`config.mk`:
```
export PLATFORM = ihp-sg13g2
export DESIGN_NAME = mul_spi_master_flat
export DESIGN_NICKNAME = d
export VERILOG_FILES = /design/src/rtl/mul_spi_master_if.sv /design/src/rtl/mul_spi_master.sv /design/src/flat_wrapper.sv
export SDC_FILE = /design/constraint.sdc
export NUM_CORES = 1
export LEC_CHECK = 0
export ABC_CLOCK_PERIOD_IN_PS = 2300
export BUFFER_PORTS_ARGS = -buffer_cell sg13g2_buf_2
export CAP_MARGIN = 10
export CELL_PAD_IN_SITES_DETAIL_PLACEMENT = 0
export CELL_PAD_IN_SITES_GLOBAL_PLACEMENT = 1
export CORE_ASPECT_RATIO = 1.5
export CORE_UTILIZATION = 49
export CTS_CLUSTER_DIAMETER = 150
export DETAILED_ROUTE_END_ITERATION = 8
export PLACE_DENSITY = 0.85
export SLEW_MARGIN = 40
export SYNTH_ARGS = -nofsm -noshare
export SYNTH_HDL_FRONTEND = slang
export SYNTH_SLANG_ARGS = --single-unit
```
`constraint.sdc`:
```
create_clock -name i_clock -period 2.3 [get_ports i_clock]
set_input_delay 0 -clock i_clock [delete_from_list [all_inputs] [get_ports i_clock]]
set_output_delay 0 -clock i_clock [all_outputs]
set_load 0.02 [all_outputs]
```
`src/rtl/mul_spi_master_if.sv`:
```
// ISA constants and the single-clock serial bus shared by mul_spi_master and its multiplier slaves.
// The bus carries one active-low select per slave plus mosi/miso, all timed on the system clock.
package Isa;
  localparam int REGISTER_SIZE = 8;
  localparam int SPI_SLAVES    = 4;
endpackage

interface Spi;
  logic [Isa::SPI_SLAVES-1:0] nss;
  logic                       mosi;
  logic                       miso;

  modport MasterSpi (output nss, output mosi, input miso);
  modport SlaveSpi  (input nss, input mosi, output miso);
endinterface

```
`src/rtl/mul_spi_master.sv`:
```
// Serial master that ships {op_2, op_1} to a remote multiplier and collects its W-bit product.
// Optional feature macro: MUL_SPI_MASTER_TIMEOUT_EN (bounded WAIT state with error reporting).
module mul_spi_master #(
  parameter int NssPosition   = 0,
  parameter int TimeoutCycles = 16
) (
  input  logic                          i_clock,
  input  logic                          i_reset,
  input  logic                          i_valid,
  output logic                          o_ready,
  input  logic [Isa::REGISTER_SIZE-1:0] i_op_1,
  input  logic [Isa::REGISTER_SIZE-1:0] i_op_2,
  output logic                          o_done,
  output logic [Isa::REGISTER_SIZE-1:0] o_result,
  output logic                          o_error,
  Spi.MasterSpi                         spi
);

  localparam int W    = Isa::REGISTER_SIZE;
  localparam int PW   = 2 * W;
  localparam int NS   = Isa::SPI_SLAVES;
  localparam int CntW = $clog2(PW);

  localparam logic [NS-1:0]   NssIdle   = '1;
  localparam logic [NS-1:0]   NssSelect = ~(NS'(1) << NssPosition);
  localparam logic [CntW-1:0] TxLast    = CntW'(PW - 1);
  localparam logic [CntW-1:0] RxLast    = CntW'(W - 1);

  typedef enum logic [2:0] {
    IDLE,
    SELECT,
    START,
    TX,
    WAIT,
    RX,
    DONE
  } state_t;

  state_t          state_reg;
  state_t          state_next;
  logic [PW-1:0]   packet_reg;
  logic [CntW-1:0] bit_cnt_reg;
  logic [W-2:0]    rx_reg;
  logic [W-1:0]    result_reg;
  logic            frame;
  logic            mosi_bit;

`ifdef MUL_SPI_MASTER_TIMEOUT_EN
  localparam int WaitW = $clog2(TimeoutCycles + 1);

  logic [WaitW-1:0] wait_cnt_reg;
  logic             error_reg;
  logic             timeout_hit;
`endif

  // State register
  always_ff @(posedge i_clock or negedge i_reset) begin
    if (!i_reset) begin
      state_reg <= IDLE;
    end else begin
      state_reg <= state_next;
    end
  end

  always_comb begin
    state_next = state_reg;
    o_ready    = 1'b0;
    o_done     = 1'b0;
    frame      = 1'b0;
    mosi_bit   = 1'b0;
`ifdef MUL_SPI_MASTER_TIMEOUT_EN
    timeout_hit = 1'b0;
`endif
    case (state_reg)
      IDLE: begin
        o_ready = 1'b1;
        if (i_valid) begin
          state_next = SELECT;
        end
      end
      SELECT: begin
        frame      = 1'b1;
        state_next = START;
      end
      START: begin
        frame      = 1'b1;
        mosi_bit   = 1'b1;
        state_next = TX;
      end
      TX: begin
        frame    = 1'b1;
        mosi_bit = packet_reg[0];
        if (bit_cnt_reg == TxLast) begin
          state_next = WAIT;
        end
      end
      WAIT: begin
        frame = 1'b1;
        if (spi.miso == 1'b1) begin
          state_next = RX;
        end
`ifdef MUL_SPI_MASTER_TIMEOUT_EN
        else if (wait_cnt_reg == WaitW'(TimeoutCycles - 1)) begin
          timeout_hit = 1'b1;
          state_next  = DONE;
        end
`endif
      end
      RX: begin
        frame = 1'b1;
        if (bit_cnt_reg == RxLast) begin
          state_next = DONE;
        end
      end
      DONE: begin
        o_done     = 1'b1;
        state_next = IDLE;
      end
      default: begin
        state_next = IDLE;
      end
    endcase
  end

  // Select and data lines follow the state directly, so reset releases the slave at once.
  assign spi.nss  = frame ? NssSelect : NssIdle;
  assign spi.mosi = mosi_bit;

  always_ff @(posedge i_clock or negedge i_reset) begin
    if (!i_reset) begin
      packet_reg  <= '0;
      bit_cnt_reg <= '0;
      rx_reg      <= '0;
      result_reg  <= '0;
    end else begin
      case (state_reg)
        IDLE: begin
          bit_cnt_reg <= '0;
          if (i_valid) begin
            packet_reg <= {i_op_2, i_op_1};
          end
        end
        TX: begin
          packet_reg  <= packet_reg >> 1;
          bit_cnt_reg <= (bit_cnt_reg == TxLast) ? '0 : bit_cnt_reg + 1'b1;
        end
        RX: begin
          // Received LSB first: W-1 bits settle in rx_reg, the last one goes straight to the result.
          rx_reg <= {spi.miso, rx_reg[W-2:1]};
          if (bit_cnt_reg == RxLast) begin
            result_reg  <= {spi.miso, rx_reg};
            bit_cnt_reg <= '0;
          end else begin
            bit_cnt_reg <= bit_cnt_reg + 1'b1;
          end
        end
        default: begin
        end
      endcase
`ifdef MUL_SPI_MASTER_TIMEOUT_EN
      if (timeout_hit) begin
        result_reg <= '0;
      end
`endif
    end
  end

`ifdef MUL_SPI_MASTER_TIMEOUT_EN
  always_ff @(posedge i_clock or negedge i_reset) begin
    if (!i_reset) begin
      wait_cnt_reg <= '0;
      error_reg    <= 1'b0;
    end else begin
      wait_cnt_reg <= (state_reg == WAIT) ? wait_cnt_reg + 1'b1 : '0;
      if (state_reg == IDLE && i_valid) begin
        error_reg <= 1'b0;
      end else if (timeout_hit) begin
        error_reg <= 1'b1;
      end
    end
  end

  assign o_error = error_reg;
`else
  assign o_error = 1'b0;
`endif

  assign o_result = result_reg;

endmodule
```
`src/flat_wrapper.sv`:
```
// flat-port wrapper written by rule: the top's interface ports become plain ports
module mul_spi_master_flat 
#(
  parameter int NssPosition   = 0,
  parameter int TimeoutCycles = 16
)
  (i_clock, i_reset, i_valid, o_ready, i_op_1, i_op_2, o_done, o_result, o_error, spi_nss, spi_mosi, spi_miso);
  Spi spi_i ();
  input  logic i_clock;
  input  logic i_reset;
  input  logic i_valid;
  output logic o_ready;
  input  logic [Isa::REGISTER_SIZE-1:0] i_op_1;
  input  logic [Isa::REGISTER_SIZE-1:0] i_op_2;
  output logic o_done;
  output logic [Isa::REGISTER_SIZE-1:0] o_result;
  output logic o_error;
  output wire logic [$bits(spi_i.nss)-1:0] spi_nss;
  output wire logic [$bits(spi_i.mosi)-1:0] spi_mosi;
  input wire logic [$bits(spi_i.miso)-1:0] spi_miso;
  assign spi_nss = spi_i.nss;
  assign spi_mosi = spi_i.mosi;
  assign spi_i.miso = spi_miso;
  mul_spi_master #(.NssPosition(NssPosition), .TimeoutCycles(TimeoutCycles)) u_core (.i_clock(i_clock), .i_reset(i_reset), .i_valid(i_valid), .o_ready(o_ready), .i_op_1(i_op_1), .i_op_2(i_op_2), .o_done(o_done), .o_result(o_result), .o_error(o_error), .spi(spi_i));
endmodule
```
# Yosys cells after proc, flatten, opt, wreduce, memory -nomap -nowiden
# Index checks and enable logic that the tools add are counted.
[totals]
ff_bits = 38
inputBits = 20
out_inout_bits = 16
[classes]
add_sub_neg = 1
n_eq_ne = 12
mux = 15
reduce_logical = 7
[op_table]
columns = ["op", "n"]
rows = [
  ["case mux 16 bit (2 select lines)", 1],
  ["case mux 3 bit (6 select lines)", 1],
  ["two-way mux 16 bit", 1],
  ["two-way mux 3 bit", 4],
  ["case mux 4 bit (3 select lines)", 1],
  ["== test 3 bit, second input constant", 3],
  ["two-way mux 4 bit", 2],
  ["== test 3 x 2 -> 1 bit, second input constant", 2],
  ["OR reduction 5 bit", 1],
  ["adder 4 x 1 -> 4 bit, second input constant", 1],
  ["== test 4 x 3 -> 1 bit, second input constant", 1],
  ["== test 4 bit, second input constant", 1],
  ["two-way mux 1 bit", 4],
  ["!= test 2 x 1 -> 1 bit, second input constant", 2],
  ["!= test 2 bit, second input constant", 2],
  ["AND reduction 2 bit", 2],
  ["AND reduction 4 bit", 1],
  ["== test 3 x 1 -> 1 bit, second input constant", 1],
  ["logical NOT 3 bit", 1],
  ["nonzero test 3 bit", 1],
  ["case mux 1 bit (2 select lines)", 1],
  ["nonzero test 2 bit", 1],
]

# Longest topological paths before layout
# Gate-level depths: netlist of the first run.
[depth]
ltp_word = 4
depth_mapped = 6
depth_no_buf = 4

# Worst setup path after synthesis of the first run
# Ideal clock, no wire load.
[synth_timing]
path_type = "register to register"
start = "register u_core.state_reg[1]"
end = "register u_core.packet_reg[15]"
arrival_ps = 901
t_required_ps = 2171
setup_slack_ps = 1270
stages_incl_launch_ff = 5
n_path_buf = 1
cell_sequence = "dfrbpq_1 > buf_1 > nor3_1 > nand3_1 > a22oi_1"
[synth_via]
elab_chain_cells = 3
elab_cells_between_ends = 6
cone_classes = "2 x eq/ne; 1 x mux; 3 x reduce/logical"
[synth_lines]
columns = ["item", "line", "source"]
rows = [
  ["start: declaration", "mul_spi_master.sv:39", "state_t state_reg;"],
  ["start signal: assignment", "mul_spi_master.sv:61", "state_reg <= state_next;"],
  ["== test 3 x 2 -> 1 bit / logical NOT 3 bit (equally long branches)", "mul_spi_master.sv:136", "case (state_reg)"],
  ["nonzero test 2 bit (no source line) / != test 2 bit (equally long branches)", "--", ""],
  ["AND reduction 2 bit (no source line)", "--", ""],
  ["end signal: assignment", "mul_spi_master.sv:140", "packet_reg <= {i_op_2, i_op_1};"],
  ["end signal: assignment", "mul_spi_master.sv:144", "packet_reg <= packet_reg >> 1;"],
  ["end: declaration", "mul_spi_master.sv:41", "logic [PW-1:0] packet_reg;"],
]
# Several ways; a longest one is shown, not always the timed one.
# A chain may end at the register's enable or synchronous reset.

# Worst setup path after layout of the first run
[layout_timing]
start = "register u_core.state_reg[0]"
end = "register u_core.packet_reg[15]"
# The elaborated chain is that of the path after synthesis.

==> run_results.csv, run 1 <==
group,metric,value,unit
timing,drv_fanout,0,
route,vias,1274,
timing,setup_viol,0,
clocking,cts.path.max_buffers,2,
timing,slew_violations,0,
timing,skew,4.55,ps
finish,largest_reg_flops,16,
setup_path,endpoint_kind,"flip-flop",
global_routing,antenna_found_initial,0,
logic_synthesis,synth_top_area_frac,0.544,
finish,multi_input_area,0.00138,mm2
pwr,p_comb_frac,0.308,
pwr,report.power.total,2230,uW
global_routing,track_usage,0.0575,
timing,whs,27.0,ps
pwr,total_switching_power,520,uW
route,firstDrtPassIters,4,
clocking,cts_tree,"done",
pwr,powerDensity,574,mW/mm2
min_path,min_path_type,"in -> reg",
logic_synthesis,synth_area_leaders,"dfrbpq_1, mux2_1, buf_8",
route,routed_wl,5400,um
setup_path,crit_required,2390,ps
timing,worst_pin_slew,322,ps
logic_synthesis,synthCells,159,
finish,seqCellArea,0.00186,mm2
finish,drive_gt1_frac,0.214,
route,ant_nets,0,
clocking,cts_sinks,38,
floorplanning,start_util,0.515,
timing,fin_crit_sh,0.593,
finish,nets,230,
floorplanning,chipWidth,103,um
timing,fmax,0.734,GHz
pwr,irDropWorstVdd,2.42,mV
timing,hold_viol_final,0,
route,wl_per_cell,25.7,um
clocking,htreeDepth,3,
setup_path,crit_fanout,5,
logic_synthesis,syn-cell-area,0.00342,mm2
finish,antenna_cells,0,
clocking,cts_setup_buffers,0,
clocking,numCtsBuffers,9,
run_status,outcome,"completed",
placed_design,dp_hpwl,4220,um
global_routing,grt_pass1_vias,1381,
floorplanning,fp-row-count,26,
timing,grt_setup_unrepaired,"no",
setup_path,critPathKind,"reg -> reg",
global_routing,grt_first_pass_wirelength,8850,um
route,via_per_inst,6.07,
floorplanning,die_h,137,um
logic_synthesis,synth_cell_type_count,26,
logic_synthesis,syn_avg_cell_area,21.5,um2
finish,syn_to_final_growth,13.4,%
logic_synthesis,seq_area_frac_synth,0.544,
placed_design,routabilityCongestion,0.466,
pwr,pwr-share-clk,0.129,
finish,fillers,353,
logic_synthesis,yosysWarnings,1,
placed_design,numPortBuffers,31,
floorplanning,io_pins,36,
floorplanning,die_area,0.0142,mm2
timing,timing.final.crit_period,1360,ps
route,drcViolationCount,0,
setup_path,arrival,1460,ps
pwr,power_frac_seq,0.563,
timing,setup_tns,0,ps
route,dr.first_iter.drc_count,62,
flow_run,cap_viol_max_count,0,
clocking,clkTransAtPathRegs,40,ps
pwr,leakage,0.194,uW
clocking,root_buffer,"buf_4",
pwr,netSwitchingFraction,0.233,
global_routing,grt_overflow_total,0,
logic_synthesis,synth_seq_cells,38,
clocking,clkLatencyLatePin,220,ps
floorplanning,taps,0,
floorplanning,core-area,0.00665,mm2
global_routing,grt_max_degree,9,
timing,slew_headroom,0.872,
setup_path,start_kind,"flip-flop",
logic_synthesis,yosys.area.top_type,"dfrbpq_1",
pwr,internal_power,1710,uW
-- path summary, 6_finish.rpt --
| kind | start | endpoint | slack (ps) | cells after the start |
|---|---|---|---|---|
| worst max register to register | u_core.state_reg[0]$_DFFE_PN0P_ | u_core.packet_reg[15]$_DFFE_PN0P_ | 940 | 5 |
| max in group asynchronous | i_reset | u_core.rx_reg[4]$_DFFE_PN0P_ | 1210 | 5 |
| worst max-delay path | u_core.state_reg[0]$_DFFE_PN0P_ | u_core.packet_reg[15]$_DFFE_PN0P_ | 940 | 5 |
| worst min register to register | u_core.packet_reg[15]$_DFFE_PN0P_ | u_core.packet_reg[15]$_DFFE_PN0P_ | 300 | 2 |
| worst min-delay path | i_valid | u_core.packet_reg[15]$_DFFE_PN0P_ | 30 | 4 |
| min in group asynchronous | i_reset | u_core.bit_cnt_reg[1]$_DFFE_PN0P_ | 350 | 2 |
-- final cells by class --
| cell class | count | area share |
|---|---|---|
| Inverter | 5 | 0.00701 |
| Multi-Input combinational cell | 103 | 0.354 |
| Sequential cell | 38 | 0.479 |
| Clock inverter | 2 | 0.00280 |
| Tie cell | 4 | 0.00748 |
| Timing Repair Buffer | 49 | 0.115 |
| Clock buffer | 9 | 0.0336 |
-- logic make-up (layout without fill, tap and decap cells) --
group,count (synthesis),in the layout,share of synthesized area
simple gates,35,35,0.0901
flops,38,38,0.544
xor+xnor,1,1,0.00424
other cells,2,4,0.00424
mux,46,46,0.244
buf+inv,16,65,0.0503
compound gates,21,21,0.0636
-- power groups by stage --
stage / Sequential, uW / Clock [uW] / Combinational (uW)
global route: 1270 / 333 / 751
detailed placement: 1270 / 0 / 677
global placement: 1260 / 0 / 661
CTS: 1260 / 300 / 689
finish: 1260 / 287 / 687
floorplan: 1240 / 0 / 608
-- Yosys cell counts, drive strengths merged --
master,count
a22oi,1
tielo,1
buf,11
a221oi,3
nand2b,4
and4,1
and2,2
nand3,6
inv,5
nor4,1
nor3,1
dfrbpq,38
nand2,11
a21o,1
or2,2
nor2,6
xnor2,1
tiehi,1
a21oi,6
o21ai,10
nor2b,1
mux2,46
-- critical path, stage by stage, from the launching register on --
cell and delay [ps]:
dfrbpq_1 210, buf_1 140, nor3_1 280, nand3_1 140, dlygate4sd3_1 400, a22oi_1 80
-- cell usage in the layout (no fill, tap or decap), drive strengths merged --
cell / instances
and2: 2
nand2b: 4
nand2: 11
buf: 54
and4: 1
or2: 2
a22oi: 1
dfrbpq: 38
xnor2: 1
tiehi: 3
a21oi: 6
mux2: 46
nand3: 6
tielo: 1
dlygate4sd3: 4
nor3: 1
o21ai: 10
a21o: 1
nor4: 1
inv: 7
a221oi: 3
nor2b: 1
nor2: 6
-- per-stage QoR --
step                      instances  setup WS [ps]  instance area [um2]   util
after floorplan                 161           1270                 3440      -
after detailed placement        195            984                 3680  0.553
after global placement          195           1030                 3680  0.553
final                           210            937                 3880  0.584
after global routing            210            868                 3880  0.584
after CTS                       210            938                 3880  0.584
-- what timing repair did --
action | in CTS | in global routing
endpoints found under the hold margin | 6 | 0
gates resized for setup | 0 | 0
hold buffers | 4 | 0
-- routing by layer --
metal / wire length, um / GRT usage / up-vias
Metal5: 0 / 0 / -
Metal4: 85 / 0 / 0
Metal3: 2170 / 0.0846 / 21
Metal2: 3150 / 0.154 / 565
Metal1: - / - / 688
(Power assumes the default switching activity.)
==> inputs of run 2 (changes only) <==
ABC_AREA = 1   (was unset)
ABC_CLOCK_PERIOD_IN_PS = 1200   (was 2300)
CORE_UTILIZATION = 40   (was 49)
PLACE_DENSITY = 0.77   (was 0.85)
clock period = 1.2 ns   (was 2.3 ns; I/O delays follow)
==> run_results.csv, run 2 <==
group,metric,value,unit
run_status,outcome,"completed",
setup_path,critPathKind,"reg -> reg",
logic_synthesis,synth_simple_gate_area_frac,0.192,
setup_path,arrival,1200,ps
setup_path,crit_fanout,5,
timing,slew_headroom,0.906,
placed_design,routabilityCongestion,0.487,
floorplanning,core-area,0.00821,mm2
timing,drv_fanout,0,
finish,multi_input_area,0.00126,mm2
logic_synthesis,syn_avg_cell_area,16.2,um2
setup_path,endpoint_kind,"flip-flop",
finish,antenna_cells,0,
min_path,min_path_type,"in -> async",
finish,nets,290,
finish,final_core_util,0.480,
finish,final_common_cell,"dfrbpq_1",
timing,whs,14.5,ps
logic_synthesis,synth_seq_cells,38,
logic_synthesis,muxShareOfSynthArea,0.00529,
timing,slew_violations,0,
clocking,cts_sinks,38,
timing,setup_tns,0,ps
logic_synthesis,synth_cell_type_count,22,
floorplanning,die_h,148,um
logic_synthesis,seq_area_frac_synth,0.543,
global_routing,track_usage,0.0491,
logic_synthesis,synth_top_area_frac,0.543,
setup_path,worstRegToRegCells,6,
clocking,numCtsBuffers,9,
timing,grt_setup_unrepaired,"no",
logic_synthesis,syn-cell-area,0.00343,mm2
timing,hold_viol_final,0,
setup_path,max_stage_delay,390,ps
clocking,clkTransAtPathRegs,50,ps
pwr,irDropWorstVdd,8.38,mV
timing,fin_crit_sh,0.922,
global_routing,grt_overflow_total,0,
finish,fillers,504,
route,vias,1501,
route,firstDrtPassIters,4,
setup_path,r2r-end,"u_core.packet_reg[15]$_DFFE_PN0P_",
timing,setup_viol,0,
logic_synthesis,netlist_top_cells_count,"dfrbpq_1, o21ai_1, nand2_1",
route,ant_nets,0,
setup_path,crit_slowest_cell,"dlygate4sd3_1",
logic_synthesis,synthCells,212,
route,drcViolationCount,0,
floorplanning,die_area,0.0164,mm2
logic_synthesis,synth_comb_area_leader,"simple AND/OR/NAND/NOR gates",
route,routed_wl,5450,um
global_routing,antenna_found_initial,0,
route,dr.first_iter.drc_count,65,
logic_synthesis,synthXorXnorAreaFrac,0,
setup_path,start_kind,"flip-flop",
pwr,report.power.total,4350,uW
global_routing,grt_max_degree,9,
clocking,post_cts_resized,0,
pwr,leakage,0.284,uW
logic_synthesis,synth_compound_area_frac,0.171,
logic_synthesis,yosys.area.top_type,"dfrbpq_1",
floorplanning,fp-row-count,29,
route,wl_per_cell,20.2,um
pwr,powerDensity,1100,mW/mm2
setup_path,r2r-start,"u_core.state_reg[1]$_DFFE_PN0P_",
finish,drive_gt1_frac,0.270,
logic_synthesis,synth_ff_type,"dfrbpq_1",
timing,skew,5.53,ps
finish,largest_reg_flops,16,
floorplanning,chipWidth,111,um
global_routing,grt_first_pass_wirelength,8770,um
floorplanning,taps,0,
logic_synthesis,synth_area_leaders,"dfrbpq_1, o21ai_1, nand2_1",
placed_design,dp_hpwl,4150,um
floorplanning,io_pins,36,
route,via_per_inst,5.56,
timing,worst_pin_slew,236,ps
clocking,clkLatencyLatePin,220,ps
setup_path,path_cells,"nor2_2 -> nand2_2 -> inv_1 -> nand3_1 -> dlygate4sd3_1 -> o21ai_1",
logic_synthesis,yosysWarnings,1,
finish,seqCellArea,0.00186,mm2
timing,fmax,0.904,GHz
flow_run,cap_viol_max_count,0,
logic_synthesis,post-synth-top-count-cell,"dfrbpq_1",
setup_path,r2r_slack,90,ps
timing,timing.final.crit_period,1110,ps
floorplanning,start_util,0.418,
clocking,htreeDepth,3,
setup_path,crit_required,1290,ps
clocking,root_buffer,"buf_4",
global_routing,grt_pass1_vias,1508,
placed_design,numPortBuffers,31,
finish,syn_to_final_growth,15.0,%
clocking,cts_tree,"done",
finish,most-common-layout-cells,"dfrbpq_1, buf_2, o21ai_1",
clocking,cts.path.max_buffers,2,
-- run 2: cell types whose count changed after synthesis, sizes merged, moves of 2 or more --
cell | before | now
inv | 5 | 22
buf | 11 | 13
or2 | 2 | 0
a21oi | 6 | 20
nand2 | 11 | 34
a221oi | 3 | 0
mux2 | 46 | 1
and2 | 2 | 0
nor2 | 6 | 23
o21ai | 10 | 35
nand2b | 4 | 15
-- run 2: power by group --
| group | internal, uW | switching, uW | total [uW] |
|---|---|---|---|
| Clock | 280 | 289 | 569 |
| Combinational | 496 | 803 | 1300 |
| Sequential | 2330 | 158 | 2490 |
-- run 2: layer usage --
layer   GRT usage  vias to the layer above  wire (um)  part of all wire
Metal1          -                      820          -                 -
Metal2      0.129                      669       2930              0.54
Metal3     0.0750                       12       2430              0.45
Metal4          0                        0         87             0.016
Metal5          0                        -          0                 0
-- run 2: layout make-up --
cell class,instances,share of cell area
Sequential cell,38,0.472
Multi-Input combinational cell,137,0.320
Timing Repair Buffer,58,0.133
Clock buffer,9,0.0331
Inverter,22,0.0318
Tie cell,4,0.00736
Clock inverter,2,0.00276
-- run 2: worst max-delay path by stage --
stage,cells after the start,start,to,slack [ps]
6_report,6,u_core.state_reg[1]$_DFFE_PN0P_,u_core.packet_reg[15]$_DFFE_PN0P_,90
5_1_grt,7,u_core.state_reg[1]$_DFFE_PN0P_,u_core.packet_reg[10]$_DFFE_PN0P_,0.3
4_1_cts,6,u_core.state_reg[1]$_DFFE_PN0P_,u_core.packet_reg[9]$_DFFE_PN0P_,40
3_5_place_dp,6,u_core.state_reg[1]$_DFFE_PN0P_,u_core.packet_reg[9]$_DFFE_PN0P_,60
3_3_place_gp,7,u_core.state_reg[1]$_DFFE_PN0P_,u_core.packet_reg[5]$_DFFE_PN0P_,110
2_1_floorplan,8,u_core.state_reg[1]$_DFFE_PN0P_,u_core.packet_reg[11]$_DFFE_PN0P_,290
-- run 2: through the flow --
stage               std cells  setup WS [ps]  area (um2)
floorplan                 214            290        3440
global placement          255            114        3740
detailed placement        255           61.4        3740
CTS                       269           38.8        3930
global route              270          0.265        3940
finish                    270           93.6        3940
-- run 2: timing repair --
action	in CTS	in global routing
setup buffers	0	1
endpoints found under the setup margin	0	9
hold buffers	3	0
hold endpoints to repair	3	0
-- run 2: kinds of logic (layout without fill, tap and decap cells) --
group,Yosys count,count (layout)
buffers and inverters,35,91
muxes,1,1
and+or+nand+nor,80,80
other,2,4
DFF,38,38
AOI/OAI and AO/OA,56,56
-- run 2: critical path: cells and delay by family (launching register included) --
| kind | cells | cell delay (ps) |
|---|---|---|
| buffers and inverters | 2 | 450 |
| AO/OA/AOI/OAI | 1 | 40 |
| AND/OR/NAND/NOR | 3 | 250 |
| flip-flops | 1 | 230 |
